[config.mk]
export PLATFORM = ihp-sg13g2
export DESIGN_NAME = aqp_esp_uart_tx_flat
export DESIGN_NICKNAME = d
export VERILOG_FILES = /design/src/rtl/aqp_esp_uart_tx_if.sv /design/src/rtl/aqp_esp_uart_tx.sv /design/src/flat_wrapper.sv
export SDC_FILE = /design/constraint.sdc
export NUM_CORES = 1
export LEC_CHECK = 0
export BUFFER_PORTS_ARGS = -buffer_cell sg13g2_buf_2
export CAP_MARGIN = 15
export CORE_UTILIZATION = 49
export CTS_CLUSTER_DIAMETER = 100
export DETAILED_ROUTE_END_ITERATION = 12
export PLACE_DENSITY_LB_ADDON = 0.12
export SETUP_SLACK_MARGIN = 0.4
export SYNTH_ARGS = -nofsm -noshare
export SYNTH_HDL_FRONTEND = slang
export SYNTH_SLANG_ARGS = --single-unit
[constraint.sdc]
create_clock -name clk -period 1.4 [get_ports clk]
set_input_delay 0.07 -clock clk [delete_from_list [all_inputs] [get_ports clk]]
set_output_delay 0.07 -clock clk [all_outputs]
set_load 0.03 [all_outputs]
[src/rtl/aqp_esp_uart_tx_if.sv]
// Byte-stream handshake into the ESP UART transmitter.
// A byte moves on a clk edge where tx_valid && tx_ready.
interface aqp_esp_uart_tx_if;
  logic [7:0] tx_data;
  logic       tx_valid;
  logic       tx_ready;

  modport master (output tx_data, output tx_valid, input tx_ready);
  modport slave  (input tx_data, input tx_valid, output tx_ready);
endinterface

[src/rtl/aqp_esp_uart_tx.sv]
// 8N1 UART transmitter toward the ESP: byte FIFO in front of an LSB-first serializer,
// with frame launches gated by the ESP's active-low CTS.
module aqp_esp_uart_tx #(
  parameter int unsigned CLKS_PER_BIT    = 6,
  parameter int unsigned FIFO_DEPTH_LOG2 = 3
) (
  input  logic                 clk,
  input  logic                 reset,
  aqp_esp_uart_tx_if.slave     tx,
  input  logic                 uart_cts_n,
  output logic                 uart_txd,
  output logic                 tx_busy
);

  localparam int unsigned Depth = 1 << FIFO_DEPTH_LOG2;
  localparam int unsigned CntW  = (CLKS_PER_BIT > 1) ? $clog2(CLKS_PER_BIT) : 1;

  typedef enum logic [1:0] {StIdle, StStart, StData, StStop} state_e;

  logic                       cts_meta_q, cts_sync_q, cts_ok;
  logic [7:0]                 mem_q [Depth];
  logic [FIFO_DEPTH_LOG2-1:0] wr_ptr_q, rd_ptr_q;
  logic [FIFO_DEPTH_LOG2:0]   count_q, count_d;
  state_e                     state_q, state_d;
  logic [CntW-1:0]            clk_cnt_q, clk_cnt_d;
  logic [2:0]                 bit_cnt_q, bit_cnt_d;
  logic [7:0]                 shift_q, shift_d;
  logic                       txd_q, txd_d;
  logic                       push, pop, bit_end, fifo_nonempty, launch_ok;

  assign cts_ok        = ~cts_sync_q;
  assign fifo_nonempty = (count_q != '0);
  assign tx.tx_ready   = (count_q != (FIFO_DEPTH_LOG2 + 1)'(Depth));
  assign push          = tx.tx_valid && tx.tx_ready;
  assign bit_end       = (clk_cnt_q == CntW'(CLKS_PER_BIT - 1));
  assign launch_ok     = fifo_nonempty && cts_ok;
  assign uart_txd      = txd_q;
  assign tx_busy       = fifo_nonempty || (state_q != StIdle);

  // Synchronizer resets to "not clear" so nothing launches before CTS is seen.
  always_ff @(posedge clk or posedge reset) begin
    if (reset) begin
      cts_meta_q <= 1'b1;
      cts_sync_q <= 1'b1;
    end else begin
      cts_meta_q <= uart_cts_n;
      cts_sync_q <= cts_meta_q;
    end
  end

  always_ff @(posedge clk) begin
    if (push) begin
      mem_q[wr_ptr_q] <= tx.tx_data;
    end
  end

  always_comb begin
    count_d = count_q;
    unique case ({push, pop})
      2'b10:   count_d = count_q + 1'b1;
      2'b01:   count_d = count_q - 1'b1;
      default: count_d = count_q;
    endcase
  end

  always_ff @(posedge clk or posedge reset) begin
    if (reset) begin
      wr_ptr_q  <= '0;
      rd_ptr_q  <= '0;
      count_q   <= '0;
      state_q   <= StIdle;
      clk_cnt_q <= '0;
      bit_cnt_q <= '0;
      shift_q   <= '0;
      txd_q     <= 1'b1;
    end else begin
      if (push) wr_ptr_q <= wr_ptr_q + 1'b1;
      if (pop)  rd_ptr_q <= rd_ptr_q + 1'b1;
      count_q   <= count_d;
      state_q   <= state_d;
      clk_cnt_q <= clk_cnt_d;
      bit_cnt_q <= bit_cnt_d;
      shift_q   <= shift_d;
      txd_q     <= txd_d;
    end
  end

  always_comb begin
    state_d   = state_q;
    bit_cnt_d = bit_cnt_q;
    shift_d   = shift_q;
    txd_d     = txd_q;
    pop       = 1'b0;
    if (state_q == StIdle || bit_end) begin
      clk_cnt_d = '0;
    end else begin
      clk_cnt_d = clk_cnt_q + 1'b1;
    end

    unique case (state_q)
      StIdle: begin
        txd_d = 1'b1;
        if (launch_ok) begin
          pop     = 1'b1;
          shift_d = mem_q[rd_ptr_q];
          txd_d   = 1'b0;
          state_d = StStart;
        end
      end
      StStart: begin
        if (bit_end) begin
          txd_d     = shift_q[0];
          bit_cnt_d = '0;
          state_d   = StData;
        end
      end
      StData: begin
        if (bit_end) begin
          shift_d = shift_q >> 1;
          if (bit_cnt_q == 3'd7) begin
            txd_d   = 1'b1;
            state_d = StStop;
          end else begin
            bit_cnt_d = bit_cnt_q + 3'd1;
            txd_d     = shift_q[1];
          end
        end
      end
      StStop: begin
        if (bit_end) begin
          // Chain straight into the next start bit when another byte is waiting.
          if (launch_ok) begin
            pop     = 1'b1;
            shift_d = mem_q[rd_ptr_q];
            txd_d   = 1'b0;
            state_d = StStart;
          end else begin
            txd_d   = 1'b1;
            state_d = StIdle;
          end
        end
      end
      default: state_d = StIdle;
    endcase
  end

endmodule

[src/flat_wrapper.sv]
// flat-port wrapper written by rule: the top's interface ports become plain ports
module aqp_esp_uart_tx_flat 
#(
  parameter int unsigned CLKS_PER_BIT    = 6,
  parameter int unsigned FIFO_DEPTH_LOG2 = 3
)
  (clk, reset, uart_cts_n, uart_txd, tx_busy, tx_tx_data, tx_tx_valid, tx_tx_ready);
  aqp_esp_uart_tx_if tx_i ();
  input  logic clk;
  input  logic reset;
  input  logic uart_cts_n;
  output logic uart_txd;
  output logic tx_busy;
  input wire logic [$bits(tx_i.tx_data)-1:0] tx_tx_data;
  input wire logic [$bits(tx_i.tx_valid)-1:0] tx_tx_valid;
  output wire logic [$bits(tx_i.tx_ready)-1:0] tx_tx_ready;
  assign tx_i.tx_data = tx_tx_data;
  assign tx_i.tx_valid = tx_tx_valid;
  assign tx_tx_ready = tx_i.tx_ready;
  aqp_esp_uart_tx #(.CLKS_PER_BIT(CLKS_PER_BIT), .FIFO_DEPTH_LOG2(FIFO_DEPTH_LOG2)) u_core (.clk(clk), .reset(reset), .tx(tx_i), .uart_cts_n(uart_cts_n), .uart_txd(uart_txd), .tx_busy(tx_busy));
endmodule
# == Word level (Yosys, flattened, before mapping) ==
# Memories as Yosys holds them, arrays and structs flattened.
# Index checks and enable logic that the tools add are counted.
# word_totals
output_inout_bits,3
word_cells,74
ff_bits,29
inputBits,12
ramBits,64
mem_count,1
# mem_list
memory,depth,word_bits,rd,rd_ports_with_merged_regs,write_ports,line_no,source
u_core.mem_q,8,8,1,0,1,aqp_esp_uart_tx.sv:21,logic [7:0] mem_q [Depth];
# op_classes
bitwise,1
n_reduce_logical,14
n_eq_ne,14
n_mux,28
n_addsub,6
# ops
operator,count
8-bit two-way mux,3
8-bit case mux with 3 select lines,1
3-bit by 1-bit adder with 3-bit output (second input constant),4
3-bit two-way mux,4
1-bit two-way mux,10
2-bit two-way mux,5
2-bit by 1-bit != test with 1-bit output (second input constant),5
2-bit case mux with 4 select lines,1
4-bit case mux with 2 select lines,1
2-bit equality test (second input constant),3
3-bit equality test (second input constant),2
3-bit case mux with 2 select lines,1
3-bit AND reduction,2
2-bit nonzero test,3
5-bit AND reduction,1
4-bit by 1-bit adder with 4-bit output (second input constant),1
2-bit by 1-bit equality test with 1-bit output (second input constant),2
4-bit != test (second input constant),1
1-bit case mux with 4 select lines,1
4-bit AND reduction,1
4-bit nonzero test,1
4-bit by 1-bit subtractor with 4-bit output (second input constant),1
3-bit nonzero test,1
1-bit logical AND,2
5 further kinds,6

# == Longest topological paths before layout ==
# Gate-level depths: netlist of run 1.
# logic_depth
depth_word,7
ltp_mapped,7

# == Worst setup path before layout of run 1 ==
# OpenSTA, ideal clock, no wires.
# synth_timing
kind,flip-flop to flip-flop
start,register u_core.count_q[0]
end,register u_core.shift_q[1]
required_ns,1.278
synth_period_minus_slack_ns,1.102
arrival_ns,0.981
path_slack_ns,0.298
path_stages_with_launch,8
cell_sequence,dfrbpq_1 -> buf_16 -> nor4_2 -> nor2b_2 -> a22oi_1 -> and2_2 -> buf_8 -> mux2_1
# synth_between
elab_chain_len,5
# synth_lines
element,line_no,source
start: declaration,aqp_esp_uart_tx.sv:23,"logic [FIFO_DEPTH_LOG2:0] count_q, count_d;"
start signal: assignment,aqp_esp_uart_tx.sv:79,count_q <= count_d;
4-bit nonzero test *,aqp_esp_uart_tx.sv:32,assign fifo_nonempty = (count_q != '0);
1-bit logical AND *,aqp_esp_uart_tx.sv:36,assign launch_ok = fifo_nonempty && cts_ok;
8-bit two-way mux *,n/a,
8-bit two-way mux,n/a,
8-bit case mux with 3 select lines *,n/a,
end signal: assignment,aqp_esp_uart_tx.sv:83,shift_q <= shift_d;
end: declaration,aqp_esp_uart_tx.sv:27,"logic [7:0] shift_q, shift_d;"
# Mark *: on every way between the ends. The rest lies on a longest branch, timed or not. The select of a mux whose other input is x is not followed.
# A chain may end at the register's enable or synchronous reset.

# == Worst setup path after layout of run 1 ==
# layout_timing
start,register u_core.count_q[2]
end,output tx_busy
# layout_between
elab_chain_len,2
# layout_lines
element,line_no,source
4-bit nonzero test,aqp_esp_uart_tx.sv:32,
1-bit logical OR,aqp_esp_uart_tx.sv:38,assign tx_busy = fifo_nonempty || (state_q != StIdle);
end: declaration,flat_wrapper.sv:13,output logic tx_busy;
# Every way passes these cells.

==> results of run 1 <==
[per-layer routing]
| metal | share of wire, % | wire [um] | up-vias |
|---|---|---|---|
| Metal1 | - | - | 1590 |
| Metal4 | 1.5 | 194 | 0 |
| Metal3 | 42 | 5580 | 45 |
| Metal2 | 56 | 7430 | 1329 |
| Metal5 | 0 | 0 | - |
[what timing repair did]
item	4_1_cts	5_1_grt
gates resized for setup	48	20
setup buffers	34	6
hold buffers	9	0
hold endpoints to repair	65	0
gates cloned	0	0
pin swaps	18	11
setup endpoints to repair	85	85
[stage by stage]
step           utilization [%]  setup slack (ps)  total power [uW]  instance area (sq um)
2_1_floorplan                -               353              8320                   8910
3_3_place_gp              52.5               141              8690                   8770
3_5_place_dp              52.5               120              8740                   8770
4_1_cts                   59.7               260             10700                   9980
5_1_grt                   60.6               173             11300                  10100
6_report                  60.6               268             10800                  10100
[cell type report]
class | count | area share [%]
clock buffers | 28 | 4.65
clock inverters | 3 | 0.161
inverters | 12 | 0.716
multi-input cells | 219 | 32.5
flip-flops and latches | 93 | 45.1
tie cells | 64 | 4.58
repair buffers | 93 | 12.3
[sequential cells by signal, indices dropped and copies added (netlist names)]
| register | cells |
|---|---|
| u_core.shift_q | 8 |
| u_core.rd_ptr_q | 3 |
| u_core.uart_txd | 1 |
| u_core.bit_cnt_q | 3 |
| u_core.mem_q | 64 |
| u_core.cts_sync_q | 1 |
| u_core.state_q | 2 |
| u_core.clk_cnt_q | 3 |
| u_core.wr_ptr_q | 3 |
| u_core.cts_meta_q | 1 |
| u_core.count_q | 4 |
[placed cells by master, fill, tap and decap left out, drive strengths merged]
master       netlist  final
nand3              4      4
xor2               3      3
buf               34    112
tiehi              1     64
nor2              21     21
xnor2              6      6
a221oi             5      5
o21ai             15     15
and4               1      1
nand3b             2      2
nor3              12     12
a22oi              2      2
mux4              16     16
a21o               4      4
nor4               1      1
dlygate4sd3        0      9
mux2              72     72
or2                2      2
dfrbpq            93     93
nand2b            12     12
nor2b              3      3
and3               1      1
nand2              8      8
inv               12     15
a21oi             24     24
and2               5      5
[report_power, final]
part	internal, uW	total [uW]	switching [uW]
Combinational	2050	3290	1230
Sequential	5340	5870	528
Clock	957	1640	685
Total	8350	10800	2450
[final timing paths]
check,start,end,slack [ps],cells after the start
min in group clk,tx_tx_valid,u_core.count_q[2],70,5
max,u_core.count_q[2],tx_busy,270,5
max reg2reg,u_core.count_q[2],u_core.mem_q[7][5],290,7
max in group asynchronous,reset,u_core.wr_ptr_q[0],940,4
min reg2reg,u_core.cts_meta_q,u_core.cts_sync_q,190,0
min,reset,u_core.clk_cnt_q[2],60,2
[cells by family (layout without fill, tap and decap cells)]
| family | count (synthesis) | after routing | share of synthesized area, % |
|---|---|---|---|
| AO/OA/AOI/OAI | 50 | 50 | 6.02 |
| XOR/XNOR | 9 | 9 | 1.56 |
| buffers and inverters | 46 | 136 | 6.80 |
| other | 1 | 64 | 0.0866 |
| flip-flops | 93 | 93 | 54.4 |
| multiplexers | 88 | 88 | 22.9 |
| AND/OR/NAND/NOR | 72 | 72 | 8.33 |
==> flow_summary.json, run 1 <==
{
  "status": "finished with violations",
  "violations": "max-fanout violations",
  "hold_path.class": "input pin to async pin",
  "ys_types": 36,
  "finalSetupViolations": 0,
  "worstPathMaxFanout": 4,
  "clk_pin_slew_worst_paths_ps": 40,
  "postSynthCellCount": 359,
  "crit_required_ps": 1330,
  "numCtsBuffers": 17,
  "critPathLaunchType": "register",
  "ys_ff_latch": 93,
  "track_usage_pct": 6.91,
  "regArea_sq_um": 4570,
  "num_vias": 2964,
  "use_metal3_pct": 10.4,
  "multi_input_area_sq_um": 3300,
  "cp.arrival_ps": 1060,
  "totalWireLength_um": 13200,
  "use_metal2_pct": 18.2,
  "crit_family": "buffers and inverters",
  "layout.cells.non_filler": 512,
  "holdWs_ps": 58.9,
  "fillers": 820,
  "peakVddDrop_mv": 16.1,
  "drv_slew": 0,
  "pin_count": 15,
  "worst_pin_slew_ps": 210,
  "drt-pass1-iter-count": 4,
  "cts_tree": "done",
  "synth_area_sq_um": 8380,
  "endpoint_kind": "primary output",
  "critPathKind": "register to primary output",
  "ant_nets": 0,
  "syn-mean-instance-area_sq_um": 23.3,
  "dp_hpwl_um": 9020,
  "drv_cap": 0,
  "die_h_um": 166,
  "grt_pass1_vias": 3220,
  "crit_chain": "buf_8, nor4_2, buf_2, nand2_2, buf_8",
  "synth_ff_type": "dfrbpq_1",
  "drv_fanout": 1,
  "grt_first_pass_wirelength_um": 21300,
  "gp_routability_congestion": 0.455,
  "cpPeakStageDelay_ps": 190,
  "fp-row-count": 34,
  "antenna_found_initial": 0,
  "path_buf_inv": 3,
  "p_per_area_nw_per_um2": 1060,
  "grt_max_degree": 17,
  "fin_crit_sh_pct": 80.9,
  "num_tap_cells": 0,
  "overflow": 0,
  "root_buffer": "buf_4",
  "vias_per_cell": 5.79,
  "antenna_cells": 0,
  "rsz0062_at_grt": "true",
  "yosysMostFrequentCell": "dfrbpq_1",
  "remaining_drc_errors": 0,
  "start_util_pct": 50.1,
  "clk_latency_ps": 340,
  "placed_cells": 432,
  "fin_skew_ps": 5.58,
  "seq_area_frac_synth_pct": 54.4,
  "ys_top_cells_by_count": "93 x dfrbpq_1, 72 x mux2_1, 23 x a21oi_1",
  "synth.top_cell.area_share_pct": 54.4,
  "synth.yosys.warnings": 1,
  "die_w_um": 166,
  "routedWlPerCell_um": 25.8,
  "clock_sinks": 93,
  "fin_nets": 512,
  "fin_crit_ps": 1130,
  "slowest_stage": "dfrbpq_2",
  "max-clock-path-buffers": 2,
  "drive_above_1_share_pct": 21.1,
  "crit_path_frequent_cell": "buf_8",
  "htree_levels": 4,
  "die_area_sq_um": 27500,
  "fmax_mhz": 883,
  "grt_use_metal4_pct": 0,
  "coreArea_sq_um": 16700,
  "leakagePower_uw": 0.486,
  "gr-max-usage-layer": "Metal2",
  "tns_ps": 0,
  "synth_top_area_cell": "dfrbpq_1",
  "hold_violations": 0,
  "slew_headroom_pct": 91.6,
  "drt_iter0_markers": 124,
  "ys_top_cells_by_area": "dfrbpq_1 54%, mux2_1 16%, mux4_1 7.3%",
  "io_buffers": 14,
  "synthToLayoutAreaGrowth_pct": 21.0
}
(Power assumes the default switching activity.)
==> run 2: changes to the inputs <==
Clock period 1.4 ns to 1.16 ns, I/O delays scaled along.
==> run 2 against run 1 <==
  * The run still ends with max-fanout violations unresolved
  * Critical path depth rose by 3
  * Cell area barely moved
  * Combinational power rose by 19%
  * Sequential cell count did not move
  * Clock skew rose by 1.2 ps
  * Register-to-register slack got worse by 200 ps
  * Wire length fell by 1.2%
  * First-iteration DRC count fell by 10%
  * Largest power group unchanged
==> flow_summary.json, run 2 (synthesized netlist as in run 1, its figures left out) <==
{
  "numCtsBuffers": 17,
  "slowest_stage": "dfrbpq_2",
  "cp.arrival_ps": 1290,
  "rsz0062_at_grt": "true",
  "vias_per_cell": 5.69,
  "leakagePower_uw": 0.488,
  "largest_reg_flops": 64,
  "min-delay-start": "tx_tx_valid",
  "grt_max_degree": 17,
  "max-clock-path-buffers": 2,
  "rrSetupSlack_ps": 90,
  "drv_slew": 0,
  "htree_levels": 4,
  "final_cell_mix": "83 x dfrbpq_1, 72 x mux2_1, 64 x tiehi",
  "routedWlPerCell_um": 25.3,
  "die_area_sq_um": 27500,
  "endpoint_kind": "register",
  "coreArea_sq_um": 16700,
  "finalSetupViolations": 0,
  "antenna_found_initial": 0,
  "fin_skew_ps": 6.77,
  "placed_cells": 440,
  "antenna_cells": 0,
  "totalWireLength_um": 13000,
  "seqPwrFrac_pct": 54.4,
  "placed_area_sq_um": 8920,
  "hold_depth": 4,
  "synthToLayoutAreaGrowth_pct": 21.0,
  "overflow": 0,
  "grt_pass1_vias": 3161,
  "critPathKind": "register to register",
  "p_clk_share_pct": 15.3,
  "start_util_pct": 50.1,
  "regMostFlops": "u_core.mem_q",
  "reg2reg_depth": 8,
  "clk_pin_slew_worst_paths_ps": 40,
  "reg2reg_to": "u_core.rd_ptr_q[2]",
  "num_vias": 2932,
  "fin_crit_sh_pct": 92.3,
  "worstPathMaxFanout": 5,
  "combPwrFrac_pct": 30.3,
  "pre_cts_ws_ps": -1.82,
  "hold_path.class": "input pin to register",
  "drt-pass1-iter-count": 4,
  "switching_share_pct": 22.5,
  "top_regs": "u_core.mem_q: 64 flops, u_core.shift_q: 8 flops, u_core.count_q: 4 flops",
  "postLayoutSetupSlackWorst_ps": 89.3,
  "ant_nets": 0,
  "root_buffer": "buf_4",
  "slew_headroom_pct": 91.9,
  "cts_tree": "done",
  "drv_fanout": 1,
  "fin_nets": 514,
  "fp-row-count": 34,
  "crit_required_ps": 1380,
  "holdPathEnd": "u_core.count_q[1]",
  "status": "finished with violations",
  "tns_ps": 0,
  "critPathLaunchType": "register",
  "peakVddDrop_mv": 13.0,
  "violations": "max-fanout violations",
  "mostFrequentLayoutCell": "dfrbpq_1",
  "gp_routability_congestion": 0.456,
  "design_area_sq_um": 10100,
  "power.switching_uw": 2920,
  "track_usage_pct": 6.71,
  "die_h_um": 166,
  "dp_hpwl_um": 8810,
  "hold_violations": 0,
  "pin_count": 15,
  "clock_sinks": 93,
  "r2r-start": "u_core.clk_cnt_q[1]",
  "crit_chain": "nand3b_1, buf_8, buf_1, nor3_2, o21ai_1, buf_8, nor3_2, xor2_1",
  "drv_cap": 0,
  "cpPeakStageDelay_ps": 180,
  "num_tap_cells": 0,
  "p_int_uw": 10100,
  "fin_crit_ps": 1070,
  "drt_iter0_markers": 111,
  "layout.cells.non_filler": 515,
  "clk_latency_ps": 340,
  "grt_first_pass_wirelength_um": 21000,
  "p_per_area_nw_per_um2": 1280,
  "fmax_mhz": 934,
  "worst_pin_slew_ps": 204,
  "io_buffers": 14,
  "remaining_drc_errors": 0,
  "drive_above_1_share_pct": 20.8,
  "die_w_um": 166
}
-- run 2: changes by cell type in the layout (fill, tap and decap cells not counted), sizes merged --
cell,delta
dlygate4sd3,+1
buf,+2
-- run 2: power by group through the flow --
stage | Clock (uW) | Sequential [uW] | Combinational (uW)
finish | 1990 | 7070 | 3930
global route | 2170 | 7190 | 4290
global placement | 0 | 7090 | 3420
floorplan | 0 | 6840 | 3240
detailed placement | 0 | 7110 | 3460
CTS | 2030 | 7060 | 3810
-- run 2: worst max path at each step --
stage,startpoint,to,slack (ps),cells past startpoint
after floorplan,u_core.count_q[1],u_core.shift_q[1],110,7
after global placement,u_core.rd_ptr_q[0],u_core.shift_q[0],9,5
after detailed placement,u_core.rd_ptr_q[0],u_core.shift_q[0],-2,5
after CTS,u_core.clk_cnt_q[1],u_core.count_q[1],70,7
after global routing,u_core.clk_cnt_q[1],u_core.count_q[2],8,8
final,u_core.clk_cnt_q[1],u_core.rd_ptr_q[2],90,8
-- run 2: repair_timing --
item                                   4_1_cts  5_1_grt
setup endpoints to repair                   88       96
endpoints found under the hold margin       68        0
setup buffers                               25        8
cloned                                       0        0
pin swaps                                   17       14
gates resized for setup                     30       20
hold buffers                                10        0
-- run 2: stage by stage --
stage,total power [uW],hold slack [ps],utilization (%)
6_report,13000,82.1,60.7
5_1_grt,13700,85.9,60.7
4_1_cts,12900,57.7,59.7
3_5_place_dp,10600,170,53.3
3_3_place_gp,10500,172,53.3
2_1_floorplan,10100,109,-
-- run 2: final cells by class --
type                       instances  area, sq um
multi-input combinational        219         3300
timing repair buffer              95         1230
clock buffer                      29          479
fill                             815         6580
clock inverter                     3         16.3
inverter                          12         76.2
tie                               64          464
sequential                        93         4570
-- run 2: worst max-delay path, delay by kind of cell, from the launching register on --
family,cells,cell delay (ps)
XOR/XNOR,1,110
AND/OR/NAND/NOR,3,260
flip-flops,1,180
AO/OA/AOI/OAI,1,90
buffers and inverters,3,290
-- run 2: per-layer routing --
metal	up-vias	wire length (um)	global-route usage, %
Metal1	1586	-	-
Metal2	1310	7550	17.9
Metal3	36	5310	9.86
Metal4	0	190	0
Metal5	-	0	0
